===== src/rtl/frame_loader_pkg.sv =====
// Shared definitions for the frame loader and the downstream ref/def mux stage.
package frame_loader_pkg;

  localparam int unsigned FRAME_WORDS_DEF = 76800;
  localparam int unsigned BYTE_ADDR_SHIFT = 2;
  localparam logic [31:0] NEW_FRAME_SET   = 32'h1;

  typedef enum logic {
    LOAD = 1'b0,
    HOLD = 1'b1
  } state_t;

  // Skips 0 and 1 on wrap so frame parity and the ref/def rule stay valid.
  function automatic logic [31:0] next_frame_count(input logic [31:0] count);
    return (count == 32'hFFFF_FFFF) ? 32'd2 : count + 32'd1;
  endfunction

  function automatic logic bram0_is_ref(input logic [31:0] count);
    return (count <= 32'd2) || !count[0];
  endfunction

endpackage


===== src/rtl/frame_word_counter.sv =====
// Word index within the current frame and count of completed frames.
module frame_word_counter
  import frame_loader_pkg::*;
#(
  parameter int unsigned FRAME_WORDS = FRAME_WORDS_DEF,
  parameter int unsigned ADDR_W      = 17
) (
  input  logic              clock,
  input  logic              reset_n,
  input  logic              i_advance,
  output logic [ADDR_W-1:0] o_widx,
  output logic              o_at_last,
  output logic [31:0]       o_frame_counter,
  output logic [31:0]       o_frame_next
);

  localparam logic [ADDR_W-1:0] LAST_IDX = ADDR_W'(FRAME_WORDS - 1);

  logic [ADDR_W-1:0] r_widx;
  logic [31:0]       r_frame_counter;
  logic              w_at_last;

  assign w_at_last = (r_widx == LAST_IDX);

  // NOTE: sequential state uses non-blocking assignments so every register samples pre-edge values.
  always_ff @(posedge clock) begin
    if (!reset_n) begin
      r_widx          <= '0;
      r_frame_counter <= '0;
    end else if (i_advance) begin
      r_widx <= w_at_last ? '0 : r_widx + 1'b1;
      if (w_at_last) r_frame_counter <= next_frame_count(r_frame_counter);
    end
  end

  assign o_widx          = r_widx;
  assign o_at_last       = w_at_last;
  assign o_frame_counter = r_frame_counter;
  assign o_frame_next    = next_frame_count(r_frame_counter);

endmodule


===== src/rtl/frame_loader.sv =====
// Writes alternate stream frames into two BRAMs and stalls until a finished pair is consumed.
module frame_loader
  import frame_loader_pkg::*;
#(
  parameter int unsigned FRAME_WORDS = FRAME_WORDS_DEF,
  parameter int unsigned ADDR_W      = 17
) (
  input  logic        clock,
  input  logic        reset_n,
  input  logic        s_valid,
  input  logic [31:0] s_data,
  input  logic        s_last,
  output logic        s_ready,
  input  logic        proc_done,
  output logic [31:0] bram0_addr,
  output logic [31:0] bram0_din,
  output logic [3:0]  bram0_we,
  output logic [31:0] bram1_addr,
  output logic [31:0] bram1_din,
  output logic [3:0]  bram1_we,
  output logic [31:0] frame_counter,
  output logic [31:0] new_frame,
  output logic        frame_err
);

  state_t            r_state, w_state_next;
  logic              r_live;
  logic              w_accept, w_at_last, w_to_bram1;
  logic [ADDR_W-1:0] w_widx;
  logic [31:0]       w_frame_counter, w_frame_next, w_byte_addr;
  logic [31:0]       r_b0_addr, r_b0_din, r_b1_addr, r_b1_din;
  logic [3:0]        r_b0_we, r_b1_we;
  logic              r_frame_err;

  frame_word_counter #(
    .FRAME_WORDS(FRAME_WORDS),
    .ADDR_W     (ADDR_W)
  ) u_cnt (
    .clock          (clock),
    .reset_n        (reset_n),
    .i_advance      (w_accept),
    .o_widx         (w_widx),
    .o_at_last      (w_at_last),
    .o_frame_counter(w_frame_counter),
    .o_frame_next   (w_frame_next)
  );

  assign w_accept    = s_valid & s_ready;
  assign w_to_bram1  = w_frame_counter[0];
  assign w_byte_addr = 32'(w_widx) << BYTE_ADDR_SHIFT;

  always_ff @(posedge clock) begin
    if (!reset_n) begin
      r_state <= LOAD;
      r_live  <= 1'b0;
    end else begin
      r_state <= w_state_next;
      r_live  <= 1'b1;
    end
  end

  // NOTE: defaulting the next state first keeps this block free of inferred latches.
  always_comb begin
    w_state_next = r_state;
    case (r_state)
      LOAD: if (w_accept && w_at_last && (w_frame_next >= 32'd2)) w_state_next = HOLD;
      HOLD: if (proc_done) w_state_next = LOAD;
      default: w_state_next = LOAD;
    endcase
  end

  always_comb begin
    s_ready   = r_live && (r_state == LOAD);
    new_frame = (r_state == HOLD) ? NEW_FRAME_SET : 32'h0;
  end

  // NOTE: BRAM port registers are plain flops, so they reset cleanly to zero.
  always_ff @(posedge clock) begin
    if (!reset_n) begin
      r_b0_addr   <= '0;
      r_b0_din    <= '0;
      r_b0_we     <= '0;
      r_b1_addr   <= '0;
      r_b1_din    <= '0;
      r_b1_we     <= '0;
      r_frame_err <= 1'b0;
    end else begin
      r_b0_we <= '0;
      r_b1_we <= '0;
      if (w_accept) begin
        if (w_to_bram1) begin
          r_b1_addr <= w_byte_addr;
          r_b1_din  <= s_data;
          r_b1_we   <= 4'hF;
        end else begin
          r_b0_addr <= w_byte_addr;
          r_b0_din  <= s_data;
          r_b0_we   <= 4'hF;
        end
        if (s_last != w_at_last) r_frame_err <= 1'b1;
      end
    end
  end

  assign bram0_addr    = r_b0_addr;
  assign bram0_din     = r_b0_din;
  assign bram0_we      = r_b0_we;
  assign bram1_addr    = r_b1_addr;
  assign bram1_din     = r_b1_din;
  assign bram1_we      = r_b1_we;
  assign frame_counter = w_frame_counter;
  assign frame_err     = r_frame_err;

endmodule


===== config.mk =====
export PLATFORM = asap7
export DESIGN_NAME = frame_loader
export DESIGN_NICKNAME = d
export VERILOG_FILES = /design/src/rtl/frame_loader_pkg.sv /design/src/rtl/frame_word_counter.sv /design/src/rtl/frame_loader.sv
export SDC_FILE = /design/constraint.sdc
export NUM_CORES = 1
export LEC_CHECK = 0
export BUFFER_PORTS_ARGS = -buffer_cell BUFx4_ASAP7_75t_R
export CORE_ASPECT_RATIO = 0.8
export CORE_UTILIZATION = 25
export CORNER = TC
export CTS_BUF_LIST = BUFx8_ASAP7_75t_R BUFx16f_ASAP7_75t_R
export DETAILED_ROUTE_END_ITERATION = 6
export GPL_ROUTABILITY_DRIVEN = 0
export PLACE_DENSITY = 0.57
export SYNTH_ARGS = -nofsm -noshare
export SYNTH_HDL_FRONTEND = slang
export SYNTH_SLANG_ARGS = --single-unit

===== constraint.sdc =====
# times in ps, capacitances in fF
create_clock -name clock -period 465 [get_ports clock]
set_input_delay 69.75 -clock clock [delete_from_list [all_inputs] [get_ports clock]]
set_output_delay 69.75 -clock clock [all_outputs]
set_load 5 [all_outputs]

==> flow_summary_export.csv, run 1 <==
group,metric,value,unit
synthesis,synth_top_area_share,43.1,%
worst_setup_path,crit_arrival,370,ps
route,ant_nets,0,
route,viasPerCell,6.85,
final_layout,n_antenna_cell,0,
synthesis,syn_avg_cell_area,0.121,sq um
synthesis,yosysTopAreaCell,"DFFHQNx1",
sta,drv_slew,0,
synthesis,yosysWarnings,1,
synthesis,async_flop_share,0,%
floorplan,dieArea,497,sq um
clock_network,ctsResizeCount,0,
final_layout,drive_above_1_share,37.8,%
synthesis,synth-main-ff-cell,"DFFHQNx1",
synthesis,synth_commonest_cells,"INVx1 (156), DFFHQNx1 (152), BUFx2 (124)",
route,drc,0,
worst_hold_path,hold_path_class,"in2reg",
clock_network,cts_setup_buffers,0,
route,wl,2610,um
clock_network,cts_hold_buffers,0,
final_layout,final_util,31.6,%
synthesis,post-synth-top-count-cell,"INVx1",
clock_network,ctsHtreeMaxLevel,4,
clock_network,cts.reportedPaths.clkPinSlew,14,ps
floorplan,core,403,sq um
grt,track_usage,6.24,%
synthesis,ys_types,27,
grt,grt_max_degree,66,
synthesis,synth_comb_area_leader,"compound AO/OA/AOI/OAI gates",
floorplan,io_pins,239,
synthesis,synth_compound_area_share,24.8,%
route,via_count,7814,
sta,slew_headroom,47.0,%
worst_setup_path,start_kind,"flip-flop",
route,wl_m2,1090,um
final_layout,layout.nets,1032,
floorplan,dieWidth,24.7,um
clock_network,root_buffer,"BUFx8",
power_and_ir_drop,power_leakage,137,nW
route,wl_per_cell,2.29,um
clock_network,insertion_delay,80,ps
final_layout,num-fill-cells,1871,
route,first_pass_iters,4,
run,cap_violations,0,
place,port-buffer-count,177,
sta,final.min_clock_period,440,ps
grt,gr-total-overflow,0,
final_layout,area_delta_synth_final,23.9,%
clock_network,clockBufferDepth,2,
route,initialDrtViolationCount,154,
worst_setup_path,cp_max_fo,56,
route,top_layer,"M5",
grt,grt_pass1_vias,7235,
synthesis,yosys.area_share.simple,13.4,%
power_and_ir_drop,p_total,0.976,mW
synthesis,syn_area,103,sq um
sta,post-route-period-util,94.6,%
sta,rsz0062_at_grt,"no",
power_and_ir_drop,peakVddDrop,0.00304,V
grt,grt_pass1_wl,3920,um
sta,fin_tns_setup,0,ps
power_and_ir_drop,cellPowerDensity,7650,nW/um^2
worst_setup_path,crit_type,"reg2out",
clock_network,cts.sinks,152,
synthesis,synth-xor-area-share,3.13,%
sta,hold_violations,0,
worst_setup_path,crit_path_end_kind,"output port",
sta,fmax,2.27,GHz
route,wl_m3,1180,um
synthesis,synth_adder_area_share,0,%
sta,skew,7.09,ps
synthesis,synth_area_leaders,"DFFHQNx1 (43%), OA211x2 (12%), AO21x1 (9.3%)",
synthesis,synth_cells,851,
outcome,status,"completed",
sta,setup_violations,0,
sta,tightest_slew,170,ps
worst_setup_path,worstPathRequired,395,ps
synthesis,synth_seq_cells,152,
synthesis,ys_seq_area_share,43.1,%
floorplan,dieHeight,20.2,um
route,wl_m4,175,um
floorplan,start_util,25.5,%
worst_setup_path,r2r_slack,54,ps
clock_network,numCtsBuffers,17,
place,dp_hpwl,1850,um
clock_network,cts_tree,"built",
floorplan,num_rows,66,
==> critical path: stages, from the launching register on <==
cell,delay [ps]
DFFHQNx2,56
BUFx3,73
INVx2,84
BUFx4,63
==> stage by stage <==
step	hold slack [ps]	cells	instance area (sq um)	setup slack (ps)
CTS	26.5	1140	128	13.2
finish	30.8	1140	128	24.9
floorplan	59.1	911	106	81.3
global route	24.6	1140	128	1.76
global placement	68.3	1108	120	67.5
detailed placement	67.9	1108	120	63.6
==> routing by layer <==
metal	up-vias	global-route usage [%]
M6	0	0
M4	200	2.18
M2	4147	14.1
M7	-	0
M1	3010	-
M5	0	2.74
M3	457	11.6
==> path summary, 6_finish.rpt <==
| kind | startpoint | end | cells past startpoint |
|---|---|---|---|
| min reg2reg | u_cnt.o_widx[12] | u_cnt.o_widx[13] | 2 |
| max reg2reg | u_cnt.o_frame_counter[4] | r_state | 7 |
| max | u_cnt.o_frame_counter[0] | frame_counter[0] | 3 |
| min | s_data[18] | bram0_din[18] | 2 |
==> state kept, by name, indices dropped and copies added, names as in the netlist, 17 cells and up <==
register / cells
bram1_addr: 17
bram0_din: 32
u_cnt.o_widx: 17
bram0_addr: 17
bram1_din: 32
u_cnt.o_frame_counter: 32
==> power by group <==
part	leakage, nW	switching (mW)	internal (mW)
sequential	33.6	0.00305	0.400
clock	10.8	0.195	0.281
combinational	92.5	0.0589	0.0390
==> cell type report <==
type	instances	area (sq um)	area share, %
clock buffer	19	5.80	4.55
clock inverter	13	2.11	1.66
inverter	156	6.84	5.36
multi-input combinational	416	42.5	33.4
sequential	152	44.3	34.8
tap	132	3.85	3.02
tie	61	2.67	2.09
timing repair buffer	191	19.4	15.2
==> placed cells by master, fill, tap and decap left out, types with 3 or more instances in the layout <==
cell type  count
BUFx4        177
INVx1        155
DFFHQNx1     151
AO21x1       110
OA211x2      103
TIELOx1       61
OR3x1         29
OR4x1         27
AND3x1        27
NAND2x1       27
XNOR2x2       18
BUFx16f       17
OR2x2         15
BUFx3         12
AND2x2        11
OAI21x1       10
AO32x1        10
NOR2x1         8
OA21x2         6
OR5x1          4
INVx3          4
INVx5          3
==> cells by family after synthesis <==
group | after synthesis
DFF | 152
other | 1
AOI/OAI and AO/OA | 245
buffers and inverters | 282
and+or+nand+nor | 151
xor gates and xnor gates | 20
No activity file was read; power rests on OpenSTA's default activity.
==> run 2, diff against run 1 <==
--- a/config.mk
+++ b/config.mk
@@ -9,10 +9,11 @@
 export CORE_ASPECT_RATIO = 0.8
 export CORE_UTILIZATION = 25
 export CORNER = TC
-export CTS_BUF_LIST = BUFx8_ASAP7_75t_R BUFx16f_ASAP7_75t_R
+export CTS_BUF_LIST = BUFx2_ASAP7_75t_R BUFx4_ASAP7_75t_R BUFx8_ASAP7_75t_R
 export DETAILED_ROUTE_END_ITERATION = 6
 export GPL_ROUTABILITY_DRIVEN = 0
 export PLACE_DENSITY = 0.57
+export REMOVE_ABC_BUFFERS = 1
 export SYNTH_ARGS = -nofsm -noshare
 export SYNTH_HDL_FRONTEND = slang
 export SYNTH_SLANG_ARGS = --single-unit
==> flow_summary_export.csv, run 2 (synthesis gave the netlist of run 1 again) <==
group,metric,value,unit
clock_network,cts_hold_buffers,0,
route,wl,2700,um
final_layout,finalInstanceArea,125,sq um
final_layout,layout.nets,1033,
clock_network,cts_setup_buffers,0,
worst_hold_path,hold_path_class,"in2reg",
sta,drv_slew,0,
route,viasPerCell,6.89,
clock_network,cts.reportedPaths.clkPinSlew,21,ps
clock_network,ctsResizeCount,0,
worst_setup_path,critPathTopFamily,"buffers and inverters",
floorplan,num_rows,66,
floorplan,start_util,25.5,%
worst_setup_path,worstSetupEndpoint,"frame_counter[0]",
worst_setup_path,cp_slowest_cell,"BUFx3",
worst_setup_path,crit_path_end_kind,"output port",
sta,slew_headroom,47.2,%
route,wl_m2,1170,um
clock_network,insertion_delay,67,ps
floorplan,io_pins,239,
clock_network,root_buffer,"BUFx8",
sta,tightest_slew,169,ps
worst_setup_path,r2r_slack,66,ps
final_layout,drive_above_1_share,37.9,%
route,initialDrtViolationCount,200,
worst_setup_path,r2r-start,"u_cnt.o_frame_counter[2]",
sta,final.min_clock_period,411,ps
place,port-buffer-count,177,
worst_setup_path,rr_worst_depth,8,
floorplan,dieArea,497,sq um
sta,skew,4.96,ps
worst_setup_path,worstPathCellList,"BUFx3 -> INVx2 -> BUFx6f -> BUFx4",
final_layout,n_antenna_cell,0,
worst_setup_path,cp.depth,4,
power_and_ir_drop,power_leakage,132,nW
run,cap_violations,0,
grt,grt_pass1_wl,4000,um
final_layout,area_delta_synth_final,21.8,%
power_and_ir_drop,cellPowerDensity,6570,nW/um^2
clock_network,cts_tree,"built",
final_layout,final_cell_mix,"BUFx4 (177), INVx1 (155), DFFHQNx1 (151)",
floorplan,dieHeight,20.2,um
place,dpl_cell_area,120,sq um
route,via_count,7860,
sta,setup_violations,0,
outcome,status,"completed",
worst_setup_path,crit_arrival,341,ps
power_and_ir_drop,p_total,0.823,mW
grt,grt_max_degree,71,
sta,fmax,2.43,GHz
clock_network,clockBufferDepth,2,
clock_network,ctsHtreeMaxLevel,4,
worst_setup_path,worst-path-buf-inv,4,
route,drc,0,
floorplan,core,403,sq um
power_and_ir_drop,peakVddDrop,0.00174,V
sta,post-route-period-util,88.4,%
route,first_pass_iters,4,
route,wl_m4,272,um
sta,rsz0062_at_grt,"no",
final_layout,num-fill-cells,1910,
route,wl_m3,1140,um
grt,gr-total-overflow,0,
worst_setup_path,startpoint,"u_cnt.o_frame_counter[0]",
route,wl_per_cell,2.37,um
worst_hold_path,min_from,"s_data[6]",
floorplan,dieWidth,24.7,um
worst_setup_path,worstPathRequired,395,ps
grt,track_usage,6.44,%
worst_setup_path,cp_max_fo,56,
worst_setup_path,start_kind,"flip-flop",
worst_setup_path,crit_type,"reg2out",
clock_network,cts.sinks,152,
clock_network,numCtsBuffers,17,
worst_setup_path,max_stage_delay,76,ps
route,ant_nets,0,
worst_setup_path,rr_endpoint,"r_state",
final_layout,final_common_cell,"BUFx4",
sta,hold_violations,0,
grt,grt_pass1_vias,6992,
place,dp_hpwl,1870,um
==> run 2: through the flow <==
step	hold slack [ps]	setup WS (ps)	cells	setup TNS (ps)	utilization (%)
after global routing	34.7	32.5	1141	0	31.1
final	40.7	54.1	1141	0	31.1
after detailed placement	68.4	74.5	1109	0	29.7
after global placement	67.5	77.2	1109	0	29.7
after CTS	36.4	47.6	1141	0	31.1
after floorplan	59.1	-217	785	-20128	-
==> run 2: layer usage <==
layer	global-route usage (%)	part of all wire (%)	vias to the layer above
M1	-	-	3011
M5	1.93	4.1	0
M4	3.30	10	144
M6	0	0	0
M3	11.0	42	498
M2	15.6	43	4207
M7	0	0	-
==> run 2: final cells by class <==
cell class / instances / area (sq um) / share of cell area [%]
Tie cell: 61 / 2.67 / 2.13
Tap cell: 132 / 3.85 / 3.07
Timing Repair Buffer: 192 / 19.4 / 15.5
Inverter: 156 / 6.84 / 5.45
Sequential cell: 152 / 44.3 / 35.4
Clock inverter: 15 / 2.71 / 2.16
Multi-Input combinational cell: 416 / 42.5 / 33.9
Clock buffer: 17 / 2.97 / 2.37
==> run 2: power breakdown <==
part	switching, mW	leakage (nW)	internal [mW]
logic	0.0598	92.4	0.0391
clock network	0.179	6.17	0.146
registers	0.00304	33.6	0.396
total	0.242	132	0.581
==> run 2: worst min path at each step <==
stage               slack, ps  cells after the start            to
finish                     41                      2  bram0_din[6]
global route               35                      2  bram0_din[2]
CTS                        36                      2  bram0_din[6]
detailed placement         68                      2     frame_err
global placement           67                      2     frame_err
floorplan                  59                      0        r_live
